This design was run with modified .lib files in place of the original ASAP7 PDK's. Gate delays, capacitances and power were changed (see the excerpt below), so these are not the results of the original ASAP7. The PDK's .lef, .gds and wire RC files are unchanged.

==> src/rtl/tile_job_feeder_pkg.sv <==
// Shared definitions for the tile job feeder: word-type codes carried on the
// manager fifo port and a helper to classify host field types.
package tile_job_feeder_pkg;

  localparam logic [2:0] WT_ADDR  = 3'd0;
  localparam logic [2:0] WT_ZOOM  = 3'd1;
  localparam logic [2:0] WT_REAL  = 3'd2;
  localparam logic [2:0] WT_IMAG  = 3'd3;
  localparam logic [2:0] WT_START = 3'd4;

  // True for host field types that address slot storage (addr, zoom, limbs).
  function automatic logic is_field_type(input logic [2:0] t);
    return (t <= WT_IMAG);
  endfunction

endpackage

==> src/rtl/tile_job_slot.sv <==
// One job buffer: address, zoom and the real/imag limb arrays. Contents are
// deliberately not reset; a slot is only read after the host committed it.
module tile_job_slot
  import tile_job_feeder_pkg::*;
#(
  parameter int NUM_LIMBS       = 4,
  parameter int LIMB_INDEX_BITS = 6,
  parameter int LIMB_SIZE_BITS  = 27
)(
  input  logic                       clock,
  input  logic                       wr_en,
  input  logic [2:0]                 wr_type,
  input  logic [LIMB_INDEX_BITS-1:0] wr_limb,
  input  logic [31:0]                wr_data,
  input  logic                       rd_imag,
  input  logic [LIMB_INDEX_BITS-1:0] rd_limb,
  output logic [31:0]                addr,
  output logic [31:0]                zoom,
  output logic [LIMB_SIZE_BITS-1:0]  rd_data
);

  logic [31:0]               addr_r;
  logic [31:0]               zoom_r;
  logic [LIMB_SIZE_BITS-1:0] real_r [NUM_LIMBS];
  logic [LIMB_SIZE_BITS-1:0] imag_r [NUM_LIMBS];

  // Field write port; the caller has already filtered illegal accesses.
  always_ff @(posedge clock) begin
    if (wr_en) begin
      case (wr_type)
        WT_ADDR: addr_r <= wr_data;
        WT_ZOOM: zoom_r <= wr_data;
        WT_REAL: begin
          for (int i = 0; i < NUM_LIMBS; i++) begin
            if (wr_limb == LIMB_INDEX_BITS'(i)) begin
              real_r[i] <= wr_data[LIMB_SIZE_BITS-1:0];
            end
          end
        end
        WT_IMAG: begin
          for (int i = 0; i < NUM_LIMBS; i++) begin
            if (wr_limb == LIMB_INDEX_BITS'(i)) begin
              imag_r[i] <= wr_data[LIMB_SIZE_BITS-1:0];
            end
          end
        end
        default: ;
      endcase
    end
  end

  // Combinational limb read selected by coordinate and index.
  always_comb begin
    rd_data = '0;
    for (int i = 0; i < NUM_LIMBS; i++) begin
      if (rd_limb == LIMB_INDEX_BITS'(i)) begin
        rd_data = rd_imag ? imag_r[i] : real_r[i];
      end else begin
        rd_data = rd_data;
      end
    end
  end

  assign addr = addr_r;
  assign zoom = zoom_r;

endmodule

==> src/rtl/tile_job_feeder.sv <==
// Double-buffered job sequencer: the host fills one slot while the other is
// streamed to the solver manager as typed words ending with a start word.
module tile_job_feeder
  import tile_job_feeder_pkg::*;
#(
  parameter int NUM_LIMBS       = 4,
  parameter int LIMB_INDEX_BITS = 6,
  parameter int LIMB_SIZE_BITS  = 27
)(
  input  logic                       clock,
  input  logic                       reset_n,
  input  logic                       host_wr_en,
  input  logic [2:0]                 host_wr_type,
  input  logic [LIMB_INDEX_BITS-1:0] host_wr_limb,
  input  logic [31:0]                host_wr_data,
  input  logic                       host_commit,
  input  logic                       host_err_clr,
  output logic                       host_slot_free,
  output logic                       host_error,
  output logic                       fifo_valid,
  output logic [2:0]                 fifo_data_type,
  output logic [31:0]                fifo_data,
  input  logic                       fifo_ready,
  output logic                       busy,
  output logic [15:0]                jobs_issued
);

  typedef enum logic [2:0] {
    ST_IDLE  = 3'd0, ST_ADDR = 3'd1, ST_ZOOM = 3'd2, ST_REAL = 3'd3,
    ST_IMAG  = 3'd4, ST_START = 3'd5, ST_GAP = 3'd6
  } state_t;

  state_t                     state_r, state_s;
  logic [LIMB_INDEX_BITS-1:0] limb_cnt_r, limb_cnt_s;
  logic [1:0]                 full_r, full_s;
  logic                       load_ptr_r, load_ptr_s, issue_ptr_r, issue_ptr_s;
  logic                       fifo_valid_r, fifo_valid_s;
  logic [2:0]                 fifo_type_r, fifo_type_s;
  logic [31:0]                fifo_data_r, fifo_data_s;
  logic                       host_error_r, host_error_s;
  logic [15:0]                jobs_r, jobs_s;
  logic                       gap_s, slot_free_s, legal_s, wr_ok_s, commit_ok_s, err_event_s;
  logic                       xfer_s, limb_last_s, rd_sel_s, rd_imag_s;
  logic [LIMB_INDEX_BITS-1:0] rd_limb_s;
  logic [31:0]                slot_addr_s [2];
  logic [31:0]                slot_zoom_s [2];
  logic [LIMB_SIZE_BITS-1:0]  slot_limb_s [2];
  logic [31:0]                sel_addr_s, sel_zoom_s, sel_limb_s;

  for (genvar g = 0; g < 2; g++) begin : g_slot
    tile_job_slot #(
      .NUM_LIMBS(NUM_LIMBS), .LIMB_INDEX_BITS(LIMB_INDEX_BITS), .LIMB_SIZE_BITS(LIMB_SIZE_BITS)
    ) u_slot (
      .clock(clock), .wr_en(wr_ok_s && (load_ptr_r == 1'(g))), .wr_type(host_wr_type),
      .wr_limb(host_wr_limb), .wr_data(host_wr_data), .rd_imag(rd_imag_s), .rd_limb(rd_limb_s),
      .addr(slot_addr_s[g]), .zoom(slot_zoom_s[g]), .rd_data(slot_limb_s[g])
    );
  end

  // Host access qualification and slot/pointer bookkeeping. A GAP free of the
  // load slot makes it available in the same cycle, so a commit then re-fills it.
  always_comb begin
    gap_s       = (state_r == ST_GAP);
    slot_free_s = ~full_r[load_ptr_r] | (gap_s & (issue_ptr_r == load_ptr_r));
    legal_s     = is_field_type(host_wr_type) &
                  ((host_wr_type < WT_REAL) | (32'(host_wr_limb) < NUM_LIMBS));
    wr_ok_s     = host_wr_en & slot_free_s & legal_s;
    commit_ok_s = host_commit & slot_free_s;
    err_event_s = (host_wr_en & ~wr_ok_s) | (host_commit & ~slot_free_s);
    full_s      = full_r;
    load_ptr_s  = load_ptr_r;
    issue_ptr_s = issue_ptr_r;
    jobs_s      = jobs_r;
    if (gap_s) begin
      full_s[issue_ptr_r] = 1'b0;
      issue_ptr_s         = ~issue_ptr_r;
      jobs_s              = jobs_r + 16'd1;
    end else begin
      issue_ptr_s = issue_ptr_r;
    end
    if (commit_ok_s) begin
      full_s[load_ptr_r] = 1'b1;
      load_ptr_s         = ~load_ptr_r;
    end else begin
      load_ptr_s = load_ptr_r;
    end
    if (err_event_s) begin
      host_error_s = 1'b1;
    end else if (host_err_clr) begin
      host_error_s = 1'b0;
    end else begin
      host_error_s = host_error_r;
    end
  end

  // Read address for the word loaded on the next transfer; in GAP the next
  // job comes from the other slot.
  always_comb begin
    limb_last_s = (limb_cnt_r == LIMB_INDEX_BITS'(NUM_LIMBS - 1));
    rd_sel_s    = gap_s ? ~issue_ptr_r : issue_ptr_r;
    rd_imag_s   = 1'b0;
    rd_limb_s   = '0;
    case (state_r)
      ST_REAL: begin
        rd_imag_s = limb_last_s;
        rd_limb_s = limb_last_s ? '0 : limb_cnt_r + LIMB_INDEX_BITS'(1);
      end
      ST_IMAG: begin
        rd_imag_s = 1'b1;
        rd_limb_s = limb_cnt_r + LIMB_INDEX_BITS'(1);
      end
      default: begin
        rd_imag_s = 1'b0;
        rd_limb_s = '0;
      end
    endcase
    sel_addr_s = slot_addr_s[rd_sel_s];
    sel_zoom_s = slot_zoom_s[rd_sel_s];
    sel_limb_s = 32'(slot_limb_s[rd_sel_s]);
  end

  // Sequencer next state and next registered fifo word; words hold while stalled.
  always_comb begin
    xfer_s       = fifo_valid_r & fifo_ready;
    state_s      = state_r;
    limb_cnt_s   = limb_cnt_r;
    fifo_valid_s = fifo_valid_r;
    fifo_type_s  = fifo_type_r;
    fifo_data_s  = fifo_data_r;
    case (state_r)
      ST_IDLE, ST_GAP: begin
        if (full_r[rd_sel_s]) begin
          state_s      = ST_ADDR;
          fifo_valid_s = 1'b1;
          fifo_type_s  = WT_ADDR;
          fifo_data_s  = sel_addr_s;
        end else begin
          state_s      = ST_IDLE;
          fifo_valid_s = 1'b0;
        end
      end
      ST_ADDR: begin
        if (xfer_s) begin
          state_s     = ST_ZOOM;
          fifo_type_s = WT_ZOOM;
          fifo_data_s = sel_zoom_s;
        end else begin
          state_s = ST_ADDR;
        end
      end
      ST_ZOOM: begin
        if (xfer_s) begin
          state_s     = ST_REAL;
          limb_cnt_s  = '0;
          fifo_type_s = WT_REAL;
          fifo_data_s = sel_limb_s;
        end else begin
          state_s = ST_ZOOM;
        end
      end
      ST_REAL: begin
        if (xfer_s && limb_last_s) begin
          state_s     = ST_IMAG;
          limb_cnt_s  = '0;
          fifo_type_s = WT_IMAG;
          fifo_data_s = sel_limb_s;
        end else if (xfer_s) begin
          limb_cnt_s  = limb_cnt_r + LIMB_INDEX_BITS'(1);
          fifo_data_s = sel_limb_s;
        end else begin
          state_s = ST_REAL;
        end
      end
      ST_IMAG: begin
        if (xfer_s && limb_last_s) begin
          state_s     = ST_START;
          fifo_type_s = WT_START;
          fifo_data_s = 32'd0;
        end else if (xfer_s) begin
          limb_cnt_s  = limb_cnt_r + LIMB_INDEX_BITS'(1);
          fifo_data_s = sel_limb_s;
        end else begin
          state_s = ST_IMAG;
        end
      end
      ST_START: begin
        if (xfer_s) begin
          state_s      = ST_GAP;
          fifo_valid_s = 1'b0;
        end else begin
          state_s = ST_START;
        end
      end
      default: begin
        state_s      = ST_IDLE;
        fifo_valid_s = 1'b0;
      end
    endcase
  end

  // State, bookkeeping and output registers.
  always_ff @(posedge clock or negedge reset_n) begin
    if (!reset_n) begin
      state_r      <= ST_IDLE;
      limb_cnt_r   <= '0;
      full_r       <= 2'b00;
      load_ptr_r   <= 1'b0;
      issue_ptr_r  <= 1'b0;
      fifo_valid_r <= 1'b0;
      fifo_type_r  <= 3'd0;
      fifo_data_r  <= 32'd0;
      host_error_r <= 1'b0;
      jobs_r       <= 16'd0;
    end else begin
      state_r      <= state_s;
      limb_cnt_r   <= limb_cnt_s;
      full_r       <= full_s;
      load_ptr_r   <= load_ptr_s;
      issue_ptr_r  <= issue_ptr_s;
      fifo_valid_r <= fifo_valid_s;
      fifo_type_r  <= fifo_type_s;
      fifo_data_r  <= fifo_data_s;
      host_error_r <= host_error_s;
      jobs_r       <= jobs_s;
    end
  end

  assign host_slot_free = slot_free_s;
  assign host_error     = host_error_r;
  assign fifo_valid     = fifo_valid_r;
  assign fifo_data_type = fifo_type_r;
  assign fifo_data      = fifo_data_r;
  assign busy           = (state_r != ST_IDLE) | (|full_r);
  assign jobs_issued    = jobs_r;

endmodule

==> config.mk <==
export PLATFORM = asap7
export DESIGN_NAME = tile_job_feeder
export DESIGN_NICKNAME = d
export VERILOG_FILES = /design/src/rtl/tile_job_feeder_pkg.sv /design/src/rtl/tile_job_slot.sv /design/src/rtl/tile_job_feeder.sv
export SDC_FILE = /design/constraint.sdc
export NUM_CORES = 1
export LEC_CHECK = 0
export BUFFER_PORTS_ARGS = -buffer_cell BUFx4_ASAP7_75t_R
export CAP_MARGIN = 20
export CORE_UTILIZATION = 45
export CORNER = WC
export CTS_CLUSTER_SIZE = 10
export DETAILED_ROUTE_END_ITERATION = 16
export SLEW_MARGIN = 25
export SYNTH_ARGS = -nofsm -noshare
export SYNTH_HDL_FRONTEND = slang
export SYNTH_SLANG_ARGS = --single-unit
export WC_NLDM_LIB_FILES = /design/modified/asap7sc7p5t_AO_RVT_SS_nldm_211120.lib /design/modified/asap7sc7p5t_INVBUF_RVT_SS_nldm_220122.lib /design/modified/asap7sc7p5t_OA_RVT_SS_nldm_211120.lib /design/modified/asap7sc7p5t_SIMPLE_RVT_SS_nldm_211120.lib /design/modified/asap7sc7p5t_SEQ_RVT_SS_nldm_220123.lib
==> constraint.sdc <==
# times in ps, capacitances in fF
create_clock -name clock -period 799 [get_ports clock]
set_clock_uncertainty 20 [all_clocks]
set_input_delay 159.8 -clock clock [delete_from_list [all_inputs] [get_ports clock]]
set_output_delay 159.8 -clock clock [all_outputs]
set_load 2 [all_outputs]
==> asap7_excerpts/config.mk <==
# Some lines of asap7/config.mk
# A value set with ?= is a default, which the design's own settings replace.
export DONT_USE_CELLS          = *x1p*_ASAP7* *xp*_ASAP7*
export DONT_USE_CELLS          += SDF* ICG*
export PLACE_DENSITY ?= 0.60
export MIN_ROUTING_LAYER       ?= M2
export MIN_CLK_ROUTING_LAYER   ?= M4
export MAX_ROUTING_LAYER       ?= M7
==> asap7_excerpts/tech.lef <==
# Some lines of asap7/lef/asap7_tech_1x_201209.lef
LAYER M1
  TYPE ROUTING ;
  DIRECTION VERTICAL ;
  PITCH 0.036 ;
  WIDTH 0.018 ;
END M1
LAYER M2
  TYPE ROUTING ;
  DIRECTION HORIZONTAL ;
  WIDTH 0.018 ;
  PITCH 0.045 0.036 ;
END M2
LAYER M3
  TYPE ROUTING ;
  DIRECTION VERTICAL ;
  PITCH 0.036 ;
  WIDTH 0.018 ;
END M3
LAYER M4
  TYPE ROUTING ;
  DIRECTION HORIZONTAL ;
  PITCH 0.048 ;
  WIDTH 0.024 ;
END M4
LAYER M5
  TYPE ROUTING ;
  DIRECTION VERTICAL ;
  PITCH 0.048 ;
  WIDTH 0.024 ;
END M5
LAYER M6
  TYPE ROUTING ;
  DIRECTION HORIZONTAL ;
  PITCH 0.064 ;
  WIDTH 0.032 ;
END M6
LAYER M7
  TYPE ROUTING ;
  DIRECTION VERTICAL ;
  PITCH 0.064 ;
  WIDTH 0.032 ;
  TYPE ROUTING ;
  DIRECTION VERTICAL ;
END M7
# Some lines of asap7/lef/asap7sc7p5t_28_R_1x_220121a.lef
SITE asap7sc7p5t
  CLASS CORE ;
  SIZE 0.054 BY 0.270 ;
END asap7sc7p5t
==> asap7_excerpts/setRC.tcl <==
# Some lines of asap7/setRC.tcl
# Resistance in kohm and capacitance in fF, per um of wire. Final timing uses extracted values instead.
set_layer_rc -layer M2 -resistance 4.62311E-02 -capacitance 1.84542E-01
set_layer_rc -layer M3 -resistance 3.63251E-02 -capacitance 1.53955E-01
set_layer_rc -layer M4 -resistance 2.03083E-02 -capacitance 1.89434E-01
set_layer_rc -layer M5 -resistance 1.93005E-02 -capacitance 1.71593E-01
set_layer_rc -layer M6 -resistance 1.18619E-02 -capacitance 1.76146E-01
set_layer_rc -layer M7 -resistance 1.25311E-02 -capacitance 1.47030E-01
set_wire_rc -signal -resistance 3.23151E-02 -capacitance 1.73323E-01
set_wire_rc -clock -resistance 5.13971E-02 -capacitance 1.44549E-01
==> asap7_excerpts/modified/cells.lib <==
/* Modified .lib (not the original ASAP7 values) */
/* Excerpt of the modified library that the flow read. Cells: for some kinds of gate, the type with
   the most instances after synthesis (run 1). Some cells of the worst setup path after layout (run
   1) are included. Some of that path's arcs have their delay table, with only the index points near
   the path's slews and loads. The other tables are samples, cut to their first index points. All
   files have the units and conditions of the first. Other cells, attributes and tables are omitted.
   */
/* /design/modified/asap7sc7p5t_AO_RVT_SS_nldm_211120.lib (modified) */
library (asap7sc7p5t_AO_RVT_SS_nldm_211120) {
  delay_model : table_lookup;
  capacitive_load_unit (1,ff);
  leakage_power_unit : "1pW";
  time_unit : "1ps";
  voltage_unit : "1V";
  input_threshold_pct_fall : 50;
  input_threshold_pct_rise : 50;
  nom_voltage : 0.63;
  output_threshold_pct_fall : 50;
  output_threshold_pct_rise : 50;
  slew_lower_threshold_pct_fall : 10;
  slew_lower_threshold_pct_rise : 10;
  slew_upper_threshold_pct_fall : 90;
  slew_upper_threshold_pct_rise : 90;
  lu_table_template (delay_template_7x7_x1) {
    variable_1 : input_net_transition;
    variable_2 : total_output_net_capacitance;
  }
  power_lut_template (power_template_7x7_x1) {
    variable_1 : input_transition_time;
    variable_2 : total_output_net_capacitance;
  }
  cell (AO21x1_ASAP7_75t_R) {
    area : 0.08748;
    leakage_power () {
      value : 3542.17;
    }
    pin (Y) {
      direction : output;
      function : "(A1 * A2) + (B)";
      timing () {
        related_pin : "A1";
        timing_sense : positive_unate;
        timing_type : combinational;
        cell_rise (delay_template_7x7_x1) {
          index_1 ("5, 10, 20");
          index_2 ("0.72, 1.44");
          values ( \
            "22.3227, 27.0728", \
            "23.465, 28.2179", \
            "25.6744, 30.3963" \
          );
        }
      }
      internal_power () {
        related_pin : "B";
        when : "(!A1 * !A2)";
        rise_power (power_template_7x7_x1) {
          index_1 ("5, 10, 20");
          index_2 ("0.72, 1.44, 2.88");
          values ( \
            "0.0800904, 0.0827177, 0.0847256", \
            "0.0777704, 0.0804994, 0.0826971", \
            "0.073505, 0.0759196, 0.0786537" \
          );
        }
      }
    }
    pin (A1) {
      direction : input;
      capacitance : 0.509361;
    }
    pin (A2) {
      direction : input;
      capacitance : 0.522969;
    }
    pin (B) {
      direction : input;
      capacitance : 0.52385;
    }
  }
}
/* /design/modified/asap7sc7p5t_INVBUF_RVT_SS_nldm_220122.lib (modified) */
library (asap7sc7p5t_INVBUF_RVT_SS_nldm_211120) {
  lu_table_template (delay_template_7x7_x1) {
    variable_1 : input_net_transition;
    variable_2 : total_output_net_capacitance;
  }
  cell (BUFx2_ASAP7_75t_R) {
    area : 0.0729;
    leakage_power () {
      value : 2017.91;
    }
    pin (Y) {
      direction : output;
      function : "A";
    }
    pin (A) {
      direction : input;
      capacitance : 0.450785;
    }
  }
  cell (BUFx6f_ASAP7_75t_R) {
    area : 0.1458;
    pin (Y) {
      direction : output;
      function : "A";
      timing () {
        related_pin : "A";
        timing_sense : positive_unate;
        timing_type : combinational;
        cell_rise (delay_template_7x7_x1) {
          index_1 ("20, 40, 80, 160");
          index_2 ("11.52, 23.04");
          values ( \
            "34.6846, 46.7525", \
            "41.0126, 53.072", \
            "50.1083, 62.2149", \
            "63.0437, 75.1887" \
          );
        }
      }
    }
    pin (A) {
      direction : input;
      capacitance : 0.996124;
    }
  }
  cell (INVx1_ASAP7_75t_R) {
    area : 0.04374;
    leakage_power () {
      value : 982.95;
    }
    pin (Y) {
      direction : output;
      function : "!A";
      timing () {
        related_pin : "A";
        timing_sense : negative_unate;
        timing_type : combinational;
        cell_rise (delay_template_7x7_x1) {
          index_1 ("5, 10, 20");
          index_2 ("0.72, 1.44");
          values ( \
            "10.9296, 16.0856", \
            "12.8761, 18.0676", \
            "16.731, 22.0317" \
          );
        }
      }
    }
    pin (A) {
      direction : input;
      capacitance : 0.480376;
    }
  }
}
/* /design/modified/asap7sc7p5t_OA_RVT_SS_nldm_211120.lib (modified) */
library (asap7sc7p5t_OA_RVT_SS_nldm_211120) {
  lu_table_template (delay_template_7x7_x1) {
    variable_1 : input_net_transition;
    variable_2 : total_output_net_capacitance;
  }
  cell (OA211x2_ASAP7_75t_R) {
    area : 0.11664;
    pin (Y) {
      direction : output;
      function : "(A1 * B * C) + (A2 * B * C)";
      timing () {
        related_pin : "A2";
        timing_sense : positive_unate;
        timing_type : combinational;
        cell_rise (delay_template_7x7_x1) {
          index_1 ("20, 40");
          index_2 ("1.44, 2.88");
          values ( \
            "41.1256, 47.5355", \
            "47.3449, 53.7377" \
          );
        }
      }
    }
    pin (A1) {
      direction : input;
      capacitance : 0.457043;
    }
    pin (A2) {
      direction : input;
      capacitance : 0.486217;
    }
    pin (B) {
      direction : input;
      capacitance : 0.368591;
    }
    pin (C) {
      direction : input;
      capacitance : 0.378908;
    }
  }
  cell (OA21x2_ASAP7_75t_R) {
    area : 0.10206;
    leakage_power () {
      value : 2894.99;
    }
    pin (Y) {
      direction : output;
      function : "(A1 * B) + (A2 * B)";
    }
    pin (A1) {
      direction : input;
      capacitance : 0.518135;
    }
    pin (A2) {
      direction : input;
      capacitance : 0.548353;
    }
    pin (B) {
      direction : input;
      capacitance : 0.536924;
    }
  }
}
/* /design/modified/asap7sc7p5t_SIMPLE_RVT_SS_nldm_211120.lib (modified) */
library (asap7sc7p5t_SIMPLE_RVT_SS_nldm_211120) {
  lu_table_template (delay_template_7x7_x1) {
    variable_1 : input_net_transition;
    variable_2 : total_output_net_capacitance;
  }
  power_lut_template (power_template_7x7_x1) {
    variable_1 : input_transition_time;
    variable_2 : total_output_net_capacitance;
  }
  cell (AND3x1_ASAP7_75t_R) {
    area : 0.08748;
    leakage_power () {
      value : 2578.34;
    }
    pin (Y) {
      direction : output;
      function : "(A * B * C)";
    }
    pin (A) {
      direction : input;
      capacitance : 0.554155;
    }
    pin (B) {
      direction : input;
      capacitance : 0.516244;
    }
    pin (C) {
      direction : input;
      capacitance : 0.515446;
    }
  }
  cell (AND4x1_ASAP7_75t_R) {
    area : 0.10206;
    pin (Y) {
      direction : output;
      function : "(A * B * C * D)";
      timing () {
        related_pin : "B";
        timing_sense : positive_unate;
        timing_type : combinational;
        cell_rise (delay_template_7x7_x1) {
          index_1 ("40, 80");
          index_2 ("2.88, 5.76");
          values ( \
            "90.78, 117.398", \
            "102.656, 129.471" \
          );
        }
      }
    }
    pin (A) {
      direction : input;
      capacitance : 0.558592;
    }
    pin (B) {
      direction : input;
      capacitance : 0.51605;
    }
    pin (C) {
      direction : input;
      capacitance : 0.512382;
    }
    pin (D) {
      direction : input;
      capacitance : 0.531746;
    }
  }
  cell (NAND2x1_ASAP7_75t_R) {
    area : 0.08748;
    leakage_power () {
      value : 2284.58;
    }
    pin (Y) {
      direction : output;
      function : "(!A) + (!B)";
      timing () {
        related_pin : "A";
        timing_sense : negative_unate;
        timing_type : combinational;
        cell_rise (delay_template_7x7_x1) {
          index_1 ("5, 10, 20");
          index_2 ("0.72, 1.44");
          values ( \
            "18.4174, 24.2573", \
            "20.4404, 26.3304", \
            "24.7931, 30.6474" \
          );
        }
      }
    }
    pin (A) {
      direction : input;
      capacitance : 0.619682;
    }
    pin (B) {
      direction : input;
      capacitance : 0.619377;
    }
  }
  cell (NOR2x1_ASAP7_75t_R) {
    area : 0.08748;
    leakage_power () {
      value : 1758.29;
    }
    pin (Y) {
      direction : output;
      function : "(!A * !B)";
      timing () {
        related_pin : "A";
        timing_sense : negative_unate;
        timing_type : combinational;
        cell_rise (delay_template_7x7_x1) {
          index_1 ("5, 10, 20");
          index_2 ("0.72, 1.44, 2.88");
          values ( \
            "11.1558, 14.8758, 22.2348", \
            "12.4614, 16.2091, 23.5983", \
            "14.7218, 18.4974, 25.9316" \
          );
        }
      }
      internal_power () {
        related_pin : "B";
        rise_power (power_template_7x7_x1) {
          index_1 ("5, 10, 20");
          index_2 ("0.72, 1.44, 2.88");
          values ( \
            "0.152204, 0.154419, 0.155635", \
            "0.148123, 0.15078, 0.153003", \
            "0.144831, 0.146992, 0.150311" \
          );
        }
      }
    }
    pin (A) {
      direction : input;
      capacitance : 0.714556;
    }
    pin (B) {
      direction : input;
      capacitance : 0.726297;
    }
  }
  cell (OR3x1_ASAP7_75t_R) {
    area : 0.08748;
    leakage_power () {
      value : 1490.16;
    }
    pin (Y) {
      direction : output;
      function : "(A) + (B) + (C)";
    }
    pin (A) {
      direction : input;
      capacitance : 0.543687;
    }
    pin (B) {
      direction : input;
      capacitance : 0.505794;
    }
    pin (C) {
      direction : input;
      capacitance : 0.50631;
    }
  }
  cell (OR5x1_ASAP7_75t_R) {
    area : 0.11664;
    pin (Y) {
      direction : output;
      function : "(A) + (B) + (C) + (D) + (E)";
      timing () {
        related_pin : "E";
        timing_sense : positive_unate;
        timing_type : combinational;
        cell_rise (delay_template_7x7_x1) {
          index_1 ("5, 10, 20, 40");
          index_2 ("0.72, 1.44, 2.88");
          values ( \
            "35.8289, 42.9904, 56.0691", \
            "38.0802, 45.2293, 58.3222", \
            "43.1218, 50.233, 63.3163", \
            "52.8195, 59.8472, 72.8182" \
          );
        }
      }
    }
    pin (A) {
      direction : input;
      capacitance : 0.478227;
    }
    pin (B) {
      direction : input;
      capacitance : 0.430392;
    }
    pin (C) {
      direction : input;
      capacitance : 0.428862;
    }
    pin (D) {
      direction : input;
      capacitance : 0.430129;
    }
    pin (E) {
      direction : input;
      capacitance : 0.466953;
    }
  }
  cell (TIEHIx1_ASAP7_75t_R) {
    area : 0.04374;
    leakage_power () {
      value : 1.44451;
    }
    pin (H) {
      direction : output;
      function : "1";
    }
  }
  cell (XNOR2x2_ASAP7_75t_R) {
    area : 0.16038;
    leakage_power () {
      value : 3542.36;
    }
    pin (Y) {
      direction : output;
      function : "(A * B) + (!A * !B)";
      timing () {
        related_pin : "A";
        timing_sense : positive_unate;
        timing_type : combinational;
        when : "B";
        cell_rise (delay_template_7x7_x1) {
          index_1 ("5, 10, 20");
          index_2 ("1.44, 2.88, 5.76");
          values ( \
            "28.6811, 33.9741, 43.1197", \
            "29.8713, 35.1663, 44.3127", \
            "32.2173, 37.5026, 46.6518" \
          );
        }
      }
    }
    pin (A) {
      direction : input;
      capacitance : 0.884147;
    }
    pin (B) {
      direction : input;
      capacitance : 0.841615;
    }
  }
}
/* /design/modified/asap7sc7p5t_SEQ_RVT_SS_nldm_220123.lib (modified) */
library (asap7sc7p5t_SEQ_RVT_SS_nldm_220123) {
  lu_table_template (delay_template_7x7) {
    variable_1 : input_net_transition;
    variable_2 : total_output_net_capacitance;
  }
  power_lut_template (passive_power_template_7x1) {
    variable_1 : input_transition_time;
  }
  cell (DFFASRHQNx1_ASAP7_75t_R) {
    area : 0.37908;
    pin (QN) {
      direction : output;
      function : "IQN";
      timing () {
        related_pin : "CLK";
        timing_sense : non_unate;
        timing_type : rising_edge;
        cell_rise (delay_template_7x7) {
          index_1 ("10, 20");
          index_2 ("0.72, 1.44, 2.88");
          values ( \
            "91.1587, 100.77, 116.675", \
            "95.5463, 105.167, 121.074" \
          );
        }
      }
    }
    pin (CLK) {
      direction : input;
      capacitance : 0.364545;
    }
    pin (D) {
      direction : input;
      capacitance : 0.443361;
    }
    pin (RESETN) {
      direction : input;
      capacitance : 0.591381;
    }
    pin (SETN) {
      direction : input;
      capacitance : 0.862184;
    }
    ff (IQN,IQNN) {
      clear : "!SETN";
      clocked_on : "CLK";
      next_state : "!D";
      preset : "!RESETN";
    }
  }
  cell (DFFHQNx1_ASAP7_75t_R) {
    area : 0.2916;
    leakage_power () {
      value : 4911.25;
    }
    pin (QN) {
      direction : output;
      function : "IQN";
    }
    pin (CLK) {
      direction : input;
      capacitance : 0.375176;
      internal_power () {
        when : "(!D * !QN)";
        fall_power (passive_power_template_7x1) {
          index_1 ("5, 10, 20");
          values ( \
            "0.365555, 0.363851, 0.360533" \
          );
        }
      }
    }
    pin (D) {
      direction : input;
      capacitance : 0.44077;
    }
    ff (IQN,IQNN) {
      clocked_on : "CLK";
      next_state : "!D";
    }
  }
}
Results with the modified .lib:
======== After elaboration in Yosys (flattened, before gate mapping) ========
Memory sizes are Yosys's and may differ from the RTL's.
Index checks and enable logic that the tools add are counted.
storage, ports and cells
  register bits after elaboration ......... 194
  bits in writable memories ............... 432
  output and inout port bits .............. 55
  memories kept ........................... 4
operators by class
  add/subtract/negate cells ............... 2
  $lt $le $gt $ge ......................... 9
  equal/unequal tests ..................... 26
  mux-type cells .......................... 150
  bitwise operators ....................... 22
  reduce and logical (&&, ||, !) cells .... 37
memory list
  memory                   depth  width  rd ports  clocked after Yosys merged registers in  write ports  RTL line             text
  g_slot[0].u_slot.imag_r  4      27     4         0                                        1            tile_job_slot.sv:25  logic [LIMB_SIZE_BITS-1:0] imag_r [NUM_LIMBS];
  g_slot[0].u_slot.real_r  4      27     4         0                                        1            tile_job_slot.sv:24  logic [LIMB_SIZE_BITS-1:0] real_r [NUM_LIMBS];
  g_slot[1].u_slot.imag_r  4      27     4         0                                        1            tile_job_slot.sv:25
  g_slot[1].u_slot.real_r  4      27     4         0                                        1            tile_job_slot.sv:24
operators by type and width
  kind                   count
  $mux 27                31
  $mux 32                11
  $reduce_or 27->1       12
  $pmux 32 s5            1
  $mux 1                 69
  $mux 2                 16
  $eq 6x2->1 const B     5
  $mux 6                 5
  $mux 3                 9
  $pmux 3 s6             1
  $pmux 6 s3             1
  $add 16x1->16 const B  1
  $pmux 3 s5             1
  $ne 2x2->1 const B     7
  $eq 3x2->1 const B     4
  $eq 6x1->1 const B     2
  $logic_not 6->1        2
  $pmux 6 s2             1
  $reduce_and 2->1       6
  $eq 3x3->1 const B     3
  $and 1x1->1            8
  $add 6x1->6 const B    1
  $eq 3x1->1 const B     2
  $logic_not 3->1        2
  25 further kinds       45

======== Longest topological paths before layout ========
Gate-level depths: netlist (run 1).
  depth in word-level cells ............... 14
  mapped depth ............................ 12
  mapped depth without buffers ............ 8

======== Hierarchy ========
From an unflattened synthesis (run 1), not the netlist that was laid out.
second synthesis, totals
  cells, all modules ...................... 3564
  area total of the unflattened synthesis .. 447.839 um2
by module, submodules not included
  module           times used  cells each  area an instance (um2)
  tile_job_slot    2           1447        181.156
  tile_job_feeder  1           670         85.526

======== Least setup slack after synthesis (run 1) ========
OpenSTA, ideal clock, no wires.
  path type ............................... reg2reg
  start ................................... register state_r[2]
  end ..................................... register jobs_r[15], in the netlist jobs_issued[15]
  setup time .............................. 39.8 ps
  arrival ................................. 690.9 ps
  required time ........................... 739.2 ps
  path slack .............................. 48.2 ps
  stages on the path, launching flop included .. 8
  period minus slack after synthesis ...... 750.8 ps
  path through ............................ DFFASRHQNx1 -> OR2x2 -> OR5x1 -> OR3x1 -> OR5x1 -> OR4x1 -> OR3x1 -> XNOR2x2
on the way
  cells in the longest elaborated chain, start to end .. 1
ends and longest elaborated chain
  item                      RTL line                text
  start: declaration        tile_job_feeder.sv:33   state_t state_r, state_s;
  start signal: assignment  tile_job_feeder.sv:215  state_r <= state_s;
  $eq 3x3->1                tile_job_feeder.sv:63   gap_s = (state_r == ST_GAP);
  end signal: assignment    tile_job_feeder.sv:224  jobs_r <= jobs_s;
  end: declaration          tile_job_feeder.sv:41   logic [15:0] jobs_r, jobs_s;
Every way passes these cells.
A chain may end at the register's enable or synchronous reset.

======== Final worst setup path (run 1) ========
  start ................................... register limb_cnt_r[2]
  end ..................................... register fifo_data_r[0], in the netlist fifo_data[0]
on the way
  cells in the longest elaborated chain, start to end .. 14
  elaborated cells between the ends (all ways) .. 33
  those cells by class .................... add/sub (1); eq/ne (4); mux (26); reduce/logical (2)
ends and longest elaborated chain
  item                                        RTL line                                                                text
  start: declaration                          tile_job_feeder.sv:34                                                   logic [LIMB_INDEX_BITS-1:0] limb_cnt_r, limb_cnt_s;
  start signal: assignment                    tile_job_feeder.sv:216                                                  limb_cnt_r <= limb_cnt_s;
  $add 6x1->6 or $eq 6x2->1 (tied branches)   tile_job_feeder.sv:106, tile_job_feeder.sv:110, tile_job_feeder.sv:99
  $mux 6                                      tile_job_feeder.sv:106                                                  rd_limb_s = limb_last_s ? '0 : limb_cnt_r + LIMB_INDEX_BITS'(1);
  $pmux 6 s2                                  tile_job_feeder.sv:103                                                  case (state_r)
  $logic_not 6->1                             tile_job_slot.sv:56                                                     if (rd_limb == LIMB_INDEX_BITS'(i)) begin
  $mux 27 (4 in a row)                        tile_job_slot.sv:56
  $mux 27 (implied by the code) (3 in a row)  tile_job_feeder.sv:119                                                  sel_limb_s = 32'(slot_limb_s[rd_sel_s]);
  $mux 32                                     tile_job_feeder.sv:152, tile_job_feeder.sv:167, tile_job_feeder.sv:179
  $mux 32, on equally long branches           tile_job_feeder.sv:175, tile_job_feeder.sv:162
  $pmux 32 s5 (*)                             tile_job_feeder.sv:130                                                  case (state_r)
  end signal: assignment                      tile_job_feeder.sv:222                                                  fifo_data_r <= fifo_data_s;
  end: declaration                            tile_job_feeder.sv:39                                                   logic [31:0] fifo_data_r, fifo_data_s;
Mark *: on every way between the ends. The rest lies on a longest branch, timed or not. The select of a mux whose other input is x is not followed.

======== Cells and area after synthesis (run 1), for the excerpt's cell types ========
instances and area
  library cell      count  total area (um2)
  AO21x1            563    49.251
  DFFHQNx1          560    163.296
  NOR2x1            482    42.165
  NAND2x1           401    35.079
  BUFx2             311    22.672
  OA21x2            197    20.106
  AND3x1            120    10.498
  INVx1             95     4.155
  DFFASRHQNx1       66     25.019
  OA211x2           54     6.299
  OR3x1             43     3.762
  XNOR2x2           14     2.245
  OR5x1             10     1.166
  AND4x1            8      0.816
  TIEHIx1           1      0.044
  other types (22)  335    43.434
  total             3260   430.008

======== Worst setup path after layout (run 1), arc by arc ========
Loads are pin plus wire capacitance. Wire resistance can move a delay away from a plain table lookup.
launch
  path type ............................... reg2reg
  clock arrival at the launching flip-flop .. 129.0 ps
arcs
  library cell  pins       edge in and out  wire delay to the input (ps)  input slew (ps)  fanout  load (fF)  cell delay (ps)
  DFFASRHQNx1   CLK to QN  rise to rise     0.0                           14.6             2       1.59       104.4
  AND4x1        B to Y     rise to rise     0.3                           51.7             5       2.90       94.4
  AND5x1        E to Y     rise to rise     0.2                           73.0             4       4.62       128.8
  OR2x2         B to Y     rise to rise     1.4                           111.3            6       7.26       98.0
  BUFx6f        A to Y     rise to rise     1.2                           80.4             14      14.32      50.7
  BUFx6f        A to Y     rise to rise     4.7                           44.7             14      12.36      41.6
  OA211x2       A2 to Y    rise to rise     1.7                           36.5             1       0.61       42.6
  OR5x1         E to Y     rise to rise     0.1                           18.7             1       1.44       49.5
  OA31x2        B1 to Y    rise to rise     0.3                           37.0             1       1.70       49.2
  OA21x2        A1 to Y    rise to rise     0.3                           24.6             1       0.51       32.6
at the end point
  arrival ................................. 831.0 ps
  required time ........................... 865.5 ps
  path slack .............................. 34.5 ps

Results with the modified .lib:
==> results of run 1 <==
sequential cells by signal, indices dropped and copies added (netlist names):
name                  count
fifo_data                32
fifo_data_type            3
fifo_valid                1
full_r                    2
g_slot.u_slot.addr       64
g_slot.u_slot.imag_r    216
g_slot.u_slot.real_r    216
g_slot.u_slot.zoom       64
host_error                1
issue_ptr_r               1
jobs_issued              16
limb_cnt_r                6
load_ptr_r                1
state_r                   3
per-layer routing:
layer | up-vias | track usage | routed length (um)
M1 | 11100 | - | -
M2 | 16700 | 0.273 | 4120
M3 | 1658 | 0.223 | 4830
M4 | 181 | 0.0276 | 1040
M5 | 2 | 0.0205 | 207
M6 | 0 | 0 | 1
M7 | - | 0 | 0
logic make-up (layout without fill, tap and decap cells):
| kind of cell | after synthesis | count (layout) | share of synthesized area |
|---|---|---|---|
| xor+xnor | 15 | 15 | 0.00559 |
| buf+inv | 407 | 405 | 0.0626 |
| other cells | 1 | 66 | 0.000102 |
| flops | 626 | 626 | 0.438 |
| simple gates | 1141 | 1141 | 0.236 |
| compound gates | 1070 | 1070 | 0.258 |
Yosys cell counts (2+ instances only):
master	number
OA211x2	54
BUFx2	311
NOR3x1	4
AND2x2	41
OAI21x1	36
OA31x2	23
AO33x2	29
AO31x2	2
AOI22x1	4
AO21x1	563
INVx1	95
NOR2x1	482
AND4x1	8
AO32x1	31
AO221x1	10
DFFHQNx1	560
NAND2x1	401
AOI21x1	67
DFFASRHQNx1	66
AOI211x1	4
XNOR2x2	14
OR2x2	8
OR3x1	43
OA21x2	197
AO22x1	4
OR5x1	10
NAND3x1	7
AND5x1	3
OA33x2	35
AND3x1	120
OAI22x1	9
OR4x1	14
final cells by class:
class,count,share of cell area
repair buffers,210,0.0486
clock buffers,93,0.0505
tie cells,66,0.00619
well taps,286,0.0179
clock inverters,7,0.00409
flip-flops and latches,626,0.404
inverters,95,0.00894
multi-input cells,2226,0.460
per-stage QoR:
step | std cells | hold slack, ps | total power [mW] | util | cell area [um^2]
after global placement | 3503 | 72.4 | 0.639 | 0.464 | 440
after detailed placement | 3507 | 73.4 | 0.639 | 0.464 | 441
final | 3609 | 24.3 | 1.41 | 0.492 | 467
after global routing | 3609 | 14.0 | 1.45 | 0.492 | 467
after floorplan | 3325 | 69.7 | 0.630 | - | 433
after CTS | 3607 | 14.6 | 1.42 | 0.491 | 466
power groups by stage:
stage	sequential (mW)	clock (mW)	combinational, mW
global route	0.592	0.821	0.0363
CTS	0.592	0.794	0.0344
detailed placement	0.605	0	0.0343
finish	0.592	0.787	0.0344
global placement	0.605	0	0.0340
floorplan	0.604	0	0.0257
worst paths after layout:
check / start / to / slack (ps)
max in group asynchronous: reset_n / fifo_data[9] / 584
min in group asynchronous: reset_n / fifo_data[18] / 25
hold reg to reg: host_error / host_error / 73
setup / recovery: limb_cnt_r[2] / fifo_data[0] / 35
hold / removal: host_err_clr / host_error / 24
setup reg to reg: limb_cnt_r[2] / fifo_data[0] / 35
==> impl_metrics.csv, run 1 <==
group,metric,value,unit
sta,finalWorstSetupSlack,34.5,ps
synthesis,synth_area,430,um^2
critical_path,required,865,ps
layout,regArea,188,um^2
global_routing,grt_usage,0.112,
sta,setup_tns,0,ps
routing,wire_per_inst,2.83,um
sta,max_freq,1310,MHz
critical_path,cp_data_arrival_time,831,ps
synthesis,yosysTopAreaCell,"DFFHQNx1",
sta,slew_viol_final,0,
clock_tree,ctsHtreeMaxLevel,3,
power,p_sw_frac,0.204,
sta,rsz0062_at_grt,"no",
power,pwr-share-seq,0.419,
synthesis,ys_top_cells_by_area,"DFFHQNx1 (38%), AO21x1 (11%), NOR2x1 (9.8%), NAND2x1 (8.2%), DFFASRHQNx1 (5.8%)",
die,die_y,32.9,um
critical_path,start_kind,"flip-flop",
layout,most-common-layout-cells,"AO21x1 (562), DFFHQNx1 (560), NOR2x1 (482), NAND2x1 (401), OA21x2 (197)",
routing,first_pass_iters,4,
critical_path,cp_top_family,"simple AND/OR/NAND/NOR gates",
power,p_leak,9820,nW
clock_tree,clock-sinks,626,
die,start_util,0.453,
critical_path,crit_type,"reg -> reg",
critical_path,cp.depth,9,
power,ir_drop,0.00142,V
clock_tree,cts_root_buf,"BUFx8",
sta,fin_crit_sh,0.957,
synthesis,yosysSeqAreaShare,0.438,
layout,multi_input_area,215,um^2
critical_path,crit_path_top_delay_cell,"AND5x1",
place,hpwl,6.42,mm
routing,drt_iter0_markers,747,
synthesis,async_reset_ff_frac,0.105,
global_routing,grt_pass1_wl,15.2,mm
clock_tree,cts_tree,"done",
die,fp.coreArea,949,um^2
synthesis,ys_seq_elements,626,
clock_tree,cts_buffers,72,
synthesis,avgSynthCellArea,0.132,um^2
global_routing,grt_pass1_vias,26800,
clock_tree,cts_hold_buf,0,
critical_path,worstRegToRegCells,9,
routing,routed_via_density,8.22,
sta,hold_viol_final,0,
layout,drive_above_1_share,0.216,
power,combPwrFrac,0.024,
routing,vias,29700,
sta,fin_crit,764,ps
global_routing,grt-ovfl-total,0,
place,io_buffers,101,
outcome,status,"finished clean",
place,gp_congestion,0.574,
clock_tree,cts.clk_slew.worst_paths,15,ps
power,p_int,1.12,mW
critical_path,cp_cell_sequence,"AND4x1 > AND5x1 > OR2x2 > BUFx6f > BUFx6f > OA211x2 > OR5x1 > OA31x2 > OA21x2",
critical_path,worst_setup_path_end_kind,"flip-flop",
routing,routed_wl,10.2,mm
layout,final_common_cell,"AO21x1",
power,p_per_area,3030,nW/um^2
die,die-area,1080,um^2
synthesis,synthFlopType,"DFFHQNx1",
critical_path,crit_fanout,14,
clock_tree,clockBufferDepth,3,
synthesis,synthesis.instances,3260,
clock_tree,postCtsSetupBuffers,0,
layout,n_antenna_cell,0,
sta,relSlewSlack,0.310,
flow_run,maxCapViolations,0,
synthesis,yosysWarnings,1,
synthesis,synth_top_cell_area_share,0.380,
synthesis,yosys.cell_types.count,37,
global_routing,grt_max_degree,71,
clock_tree,clkLatencyLatePin,133,ps
routing,ant_nets,0,
routing,drc,0,
critical_path,path_buf_inv,2,
critical_path,path_common_cell,"BUFx6f",
die,ios,102,
sta,worst_pin_slew,221,ps
worst_hold_path,min_path_cells,2,
die,rows,114,
sta,setup_viol,0,
place,dp_slack,36.7,ps
layout,syn_to_final_growth,8.52,%
layout,fillCellCount,4506,
power,switchingPower,0.289,mW
worst_hold_path,hp-class,"in -> reg",
layout,fin_nets,3344,
die,die_x,32.9,um
clock_tree,post_cts_resized,0,
power,clock_power_share,0.557,
critical_path,max_stage_delay,129,ps
No activity file was read; power rests on OpenSTA's default activity.
==> run 2: changes to the inputs <==
--- a/config.mk
+++ b/config.mk
@@ -11,6 +11,7 @@
 export CORNER = WC
 export CTS_CLUSTER_SIZE = 10
 export DETAILED_ROUTE_END_ITERATION = 16
+export PLACE_DENSITY_LB_ADDON = 0.25
 export SLEW_MARGIN = 25
 export SYNTH_ARGS = -nofsm -noshare
 export SYNTH_HDL_FRONTEND = slang
Results with the modified .lib:
==> run 2 against run 1 <==
Routed wire length shrank 0.66%. Worst hold slack worse by 1.5 ps. Non-clock buffer count increased by 4. Register-to-register slack improved by 5 ps. Clock power grew 1%. Worst setup slack better by 5.3 ps. First-iteration DRC count fell by 14%. Cell count grew 0.11%. Global-route usage decreased by 0.17 points. Sequential share of layout area is essentially flat. Power increased by 0.56%. Sequential power about the same.
==> impl_metrics.csv, run 2 (synthesis results as in run 1) <==
group,metric,value,unit
layout,final_common_cell,"AO21x1",
critical_path,required,865,ps
clock_tree,cts_tree,"done",
routing,drc,0,
place,io_buffers,101,
routing,first_pass_iters,5,
power,clock_power_share,0.559,
die,die_y,32.9,um
power,combPwrFrac,0.024,
outcome,status,"finished clean",
global_routing,grt_usage,0.110,
routing,wire_per_inst,2.80,um
layout,most-common-layout-cells,"AO21x1 (562), DFFHQNx1 (560), NOR2x1 (482), NAND2x1 (401), OA21x2 (197)",
power,p_per_area,3050,nW/um^2
routing,drt_iter0_markers,644,
clock_tree,clkLatencyLatePin,132,ps
layout,n_antenna_cell,0,
layout,fin_nets,3348,
clock_tree,cts_root_buf,"BUFx8",
place,gp_congestion,0.576,
place,hpwl,6.34,mm
clock_tree,cts_hold_buf,0,
worst_hold_path,hp-start,"host_err_clr",
die,rows,114,
routing,vias,30100,
routing,routed_via_density,8.33,
power,p_leak,9830,nW
sta,rsz0062_at_grt,"no",
clock_tree,cts_buffers,72,
die,ios,102,
sta,slew_viol_final,0,
clock_tree,clockBufferDepth,3,
layout,drive_above_1_share,0.217,
critical_path,crit_path_top_delay_cell,"DFFASRHQNx1",
sta,setup_tns,0,ps
die,fp.coreArea,949,um^2
critical_path,max_stage_delay,120,ps
critical_path,cp_top_family,"simple AND/OR/NAND/NOR gates",
critical_path,cp_cell_sequence,"OR2x2 > OR5x1 > OR3x1 > OR5x1 > OR4x1 > OR3x1 > XNOR2x2",
power,switchingPower,0.290,mW
critical_path,ff2ff_setup_slack,40,ps
global_routing,grt-ovfl-total,0,
layout,syn_to_final_growth,8.49,%
sta,max_freq,1320,MHz
layout,reg_top3,"g_slot.u_slot.imag_r (216), g_slot.u_slot.real_r (216)",
worst_hold_path,min_path_cells,2,
sta,worst_pin_slew,229,ps
sta,setup_viol,0,
die,start_util,0.453,
power,ir_drop,0.00157,V
worst_hold_path,min_to,"host_error",
sta,fin_crit,759,ps
critical_path,worstRegToRegCells,7,
power,p_sw_frac,0.204,
sta,fin_crit_sh,0.950,
power,pwr-share-seq,0.416,
routing,routed_wl,10.1,mm
die,die-area,1080,um^2
global_routing,grt_pass1_wl,15.1,mm
critical_path,crit_fanout,4,
layout,layoutNonFillerInstCount,3613,
routing,ant_nets,0,
critical_path,start_kind,"flip-flop",
power,p_int,1.12,mW
die,die_x,32.9,um
layout,fillCellCount,4506,
critical_path,r2r_start,"jobs_issued[1]",
worst_hold_path,hp-class,"in -> reg",
clock_tree,cts.clk_slew.worst_paths,15,ps
clock_tree,clock-sinks,626,
flow_run,maxCapViolations,0,
global_routing,grt_pass1_vias,26400,
global_routing,grt_max_degree,71,
critical_path,rr_endpoint,"jobs_issued[15]",
clock_tree,post_cts_resized,0,
clock_tree,ctsHtreeMaxLevel,3,
critical_path,crit_type,"reg -> reg",
sta,relSlewSlack,0.285,
critical_path,path_buf_inv,0,
sta,hold_viol_final,0,
clock_tree,postCtsSetupBuffers,0,
critical_path,worst_setup_path_end_kind,"flip-flop",
place,placedCellCount,3513,
critical_path,cp_data_arrival_time,825,ps
==> run 2: worst register-to-register path: stages, from the launching register on <==
cell	delay, ps
DFFASRHQNx1	120
OR2x2	61
OR5x1	117
OR3x1	77
OR5x1	111
OR4x1	100
OR3x1	70
XNOR2x2	41
==> run 2: per-stage QoR <==
step	total power, mW	setup slack (ps)	util	instance area (um^2)	hold slack (ps)
6_report	1.42	39.8	0.492	467	22.8
2_1_floorplan	0.630	48.2	-	433	69.7
3_3_place_gp	0.639	44.4	0.464	441	72.6
5_1_grt	1.46	22.8	0.492	467	13.5
3_5_place_dp	0.639	34.9	0.465	441	73.8
4_1_cts	1.43	36.8	0.492	467	14.8
==> run 2: how the worst max path moves through the flow <==
| stage | depth (start not counted) | from | end | slack [ps] |
|---|---|---|---|---|
| final | 7 | jobs_issued[1] | jobs_issued[15] | 40 |
| after CTS | 7 | jobs_issued[1] | jobs_issued[15] | 37 |
| after detailed placement | 8 | host_wr_limb[3] | g_slot[0].u_slot.imag_r[3][23] | 35 |
| after global routing | 7 | jobs_issued[1] | jobs_issued[15] | 23 |
| after floorplan | 7 | state_r[2] | jobs_issued[15] | 48 |
| after global placement | 8 | host_wr_limb[3] | g_slot[0].u_slot.imag_r[3][21] | 44 |
==> run 2: metal layers <==
metal | routed length [um] | track usage | part of all wire
M3 | 4760 | 0.217 | 0.47
M5 | 187 | 0.0195 | 0.018
M2 | 4110 | 0.278 | 0.41
M6 | 0 | 0 | 0
M7 | 0 | 0 | 0
M4 | 1070 | 0.0210 | 0.11
==> run 2: final cells by class <==
class | instances | area [um^2] | share of cell area
repair buffers | 214 | 22.7 | 0.0486
flip-flops and latches | 626 | 188 | 0.404
inverters | 95 | 4.17 | 0.00894
well taps | 286 | 8.34 | 0.0179
clock inverters | 6 | 1.49 | 0.00319
clock buffers | 94 | 23.9 | 0.0512
multi-input cells | 2226 | 215 | 0.460
tie cells | 66 | 2.89 | 0.00619
==> run 2: power groups by stage <==
stage	Combinational (mW)	Clock, mW	Sequential, mW
finish	0.0343	0.795	0.592
global route	0.0361	0.829	0.592
CTS	0.0343	0.801	0.592
detailed placement	0.0341	0	0.605
global placement	0.0338	0	0.605
floorplan	0.0257	0	0.604
==> run 3: changes to the inputs <==
--- a/config.mk
+++ b/config.mk
@@ -7,6 +7,7 @@
 export LEC_CHECK = 0
 export BUFFER_PORTS_ARGS = -buffer_cell BUFx4_ASAP7_75t_R
 export CAP_MARGIN = 20
+export CORE_ASPECT_RATIO = 1.25
 export CORE_UTILIZATION = 45
 export CORNER = WC
 export CTS_CLUSTER_SIZE = 10
@@ -16,4 +17,5 @@
 export SYNTH_ARGS = -nofsm -noshare
 export SYNTH_HDL_FRONTEND = slang
 export SYNTH_SLANG_ARGS = --single-unit
+export TNS_END_PERCENT = 20
 export WC_NLDM_LIB_FILES = /design/modified/asap7sc7p5t_AO_RVT_SS_nldm_211120.lib /design/modified/asap7sc7p5t_INVBUF_RVT_SS_nldm_220122.lib /design/modified/asap7sc7p5t_OA_RVT_SS_nldm_211120.lib /design/modified/asap7sc7p5t_SIMPLE_RVT_SS_nldm_211120.lib /design/modified/asap7sc7p5t_SEQ_RVT_SS_nldm_220123.lib
Results with the modified .lib:
==> run 3 against run 2 <==
Sequential share of layout area about the same. Register-to-register slack got worse by 5 ps. Largest power group unchanged. Non-clock buffer count decreased by 5. Utilization increased by 0.18 points. Global-route usage decreased by 0.23 points. Final area about the same. Fmax decreased by 1.9%.
==> impl_metrics.csv, run 3 (synthesis results as in run 1) <==
group,metric,value,unit
die,fp.coreArea,946,um^2
sta,setup_tns,0,ps
flow_run,maxCapViolations,0,
routing,routed_via_density,8.13,
clock_tree,ctsHtreeMaxLevel,3,
power,switchingPower,0.286,mW
routing,routed_wl,9.97,mm
place,placedCellCount,3540,
clock_tree,clock-sinks,626,
critical_path,cp_data_arrival_time,594,ps
die,die_y,36.6,um
layout,fin_nets,3343,
layout,most-common-layout-cells,"AO21x1 (562), DFFHQNx1 (560), NOR2x1 (482), NAND2x1 (401), OA21x2 (197)",
clock_tree,clockBufferDepth,3,
clock_tree,cts.clk_slew.worst_paths,15,ps
global_routing,use_m4,0.0216,
critical_path,worst_setup_path_end_kind,"primary output",
sta,relSlewSlack,0.327,
sta,max_freq,1290,MHz
critical_path,crit_path_top_delay_cell,"DFFASRHQNx1",
global_routing,grt-ovfl-total,0,
clock_tree,clkLatencyLatePin,131,ps
die,ios,102,
place,io_buffers,101,
layout,syn_to_final_growth,8.55,%
routing,ant_nets,0,
sta,hold_viol_final,0,
critical_path,start_kind,"flip-flop",
global_routing,use_m3,0.227,
clock_tree,post_cts_resized,0,
sta,rsz0062_at_grt,"no",
power,p_sw_frac,0.203,
clock_tree,postCtsSetupBuffers,0,
global_routing,grt_pass1_wl,14.9,mm
clock_tree,cts_root_buf,"BUFx8",
layout,drive_above_1_share,0.216,
worst_hold_path,hp-class,"in -> reg",
sta,worst_pin_slew,215,ps
power,p_leak,9790,nW
clock_tree,cts_tree,"done",
routing,vias,29600,
critical_path,crit_type,"reg -> out",
power,pwr-share-seq,0.420,
die,start_util,0.454,
routing,first_pass_iters,4,
critical_path,cp_cell_sequence,"INVx1 > BUFx3 > OR3x1 > BUFx10 > AO21x1 > NAND2x1 > BUFx4",
global_routing,grt_usage,0.108,
global_routing,gr-usage-m2,0.249,
layout,layoutNonFillerInstCount,3639,
power,combPwrFrac,0.025,
die,die_x,29.6,um
power,p_per_area,3020,nW/um^2
global_routing,grt_pass1_vias,26900,
layout,reg_top3,"g_slot.u_slot.imag_r (216), g_slot.u_slot.real_r (216)",
routing,wire_per_inst,2.74,um
place,hpwl,6.45,mm
global_routing,grt_max_degree,73,
sta,slew_viol_final,0,
die,rows,127,
die,die-area,1080,um^2
routing,drt_iter0_markers,641,
layout,final_common_cell,"AO21x1",
sta,fin_crit_sh,0.969,
power,clock_power_share,0.555,
outcome,status,"finished clean",
clock_tree,cts_buffers,72,
clock_tree,cts_hold_buf,0,
critical_path,required,619,ps
routing,drc,0,
sta,setup_viol,0,
layout,n_antenna_cell,0,
critical_path,crit_fanout,72,
place,gp_congestion,0.578,
power,p_int,1.11,mW
global_routing,busiest_layer,"M2",
layout,fillCellCount,4505,
power,ir_drop,0.00155,V
critical_path,max_stage_delay,114,ps
sta,fin_crit,774,ps
## run 3: per-stage QoR
step | util | instance area, um^2 | hold WS (ps) | power (mW) | setup slack, ps
after floorplan | - | 433 | 69.7 | 0.630 | 48.2
after CTS | 0.493 | 467 | 15.9 | 1.42 | 10.7
after global placement | 0.466 | 441 | 72.6 | 0.639 | 43.9
final | 0.493 | 467 | 25.9 | 1.41 | 24.9
after global routing | 0.493 | 467 | 14.5 | 1.44 | 3.10
after detailed placement | 0.466 | 441 | 72.9 | 0.639 | 43.4
## run 3: final timing paths
kind,slack [ps],start,cells after the start,end
max,25,state_r[0],7,host_slot_free
min,26,host_err_clr,2,host_error
max reg2reg,35,limb_cnt_r[3],8,fifo_data[17]
min reg2reg,72,host_error,1,host_error
max in group asynchronous,578,reset_n,2,fifo_data[6]
min in group asynchronous,32,reset_n,1,fifo_data[20]
## run 3: critical path, delay by kind of cell, from the launching register on
family,cells,cell delay (ps)
DFF,1,114
and+or+nand+nor,2,103
buffers and inverters,4,184
AOI/OAI and AO/OA,1,55
## run 3: cell type report
class                      count  area [um^2]  share of cell area
multi-input combinational   2226          215               0.460
sequential                   626          188               0.403
clock buffer                  92         23.5              0.0503
timing repair buffer         209         22.0              0.0471
tap                          318         9.27              0.0199
inverter                      95         4.17             0.00893
tie                           66         2.89             0.00618
clock inverter                 7         1.91             0.00409
## run 3: per-layer routing
metal,vias up,part of all wire,wire [um]
M6,0,0.00010,1
M1,11100,-,-
M5,2,0.025,247
M4,201,0.090,900
M2,16600,0.38,3820
M7,-,0,0
M3,1676,0.50,4990
## run 3: power groups by stage
| stage | Combinational (mW) | Sequential [mW] | Clock (mW) |
|---|---|---|---|
| finish | 0.0346 | 0.592 | 0.783 |
| global route | 0.0362 | 0.592 | 0.815 |
| CTS | 0.0344 | 0.592 | 0.789 |
| detailed placement | 0.0343 | 0.605 | 0 |
| global placement | 0.0340 | 0.605 | 0 |
| floorplan | 0.0257 | 0.604 | 0 |
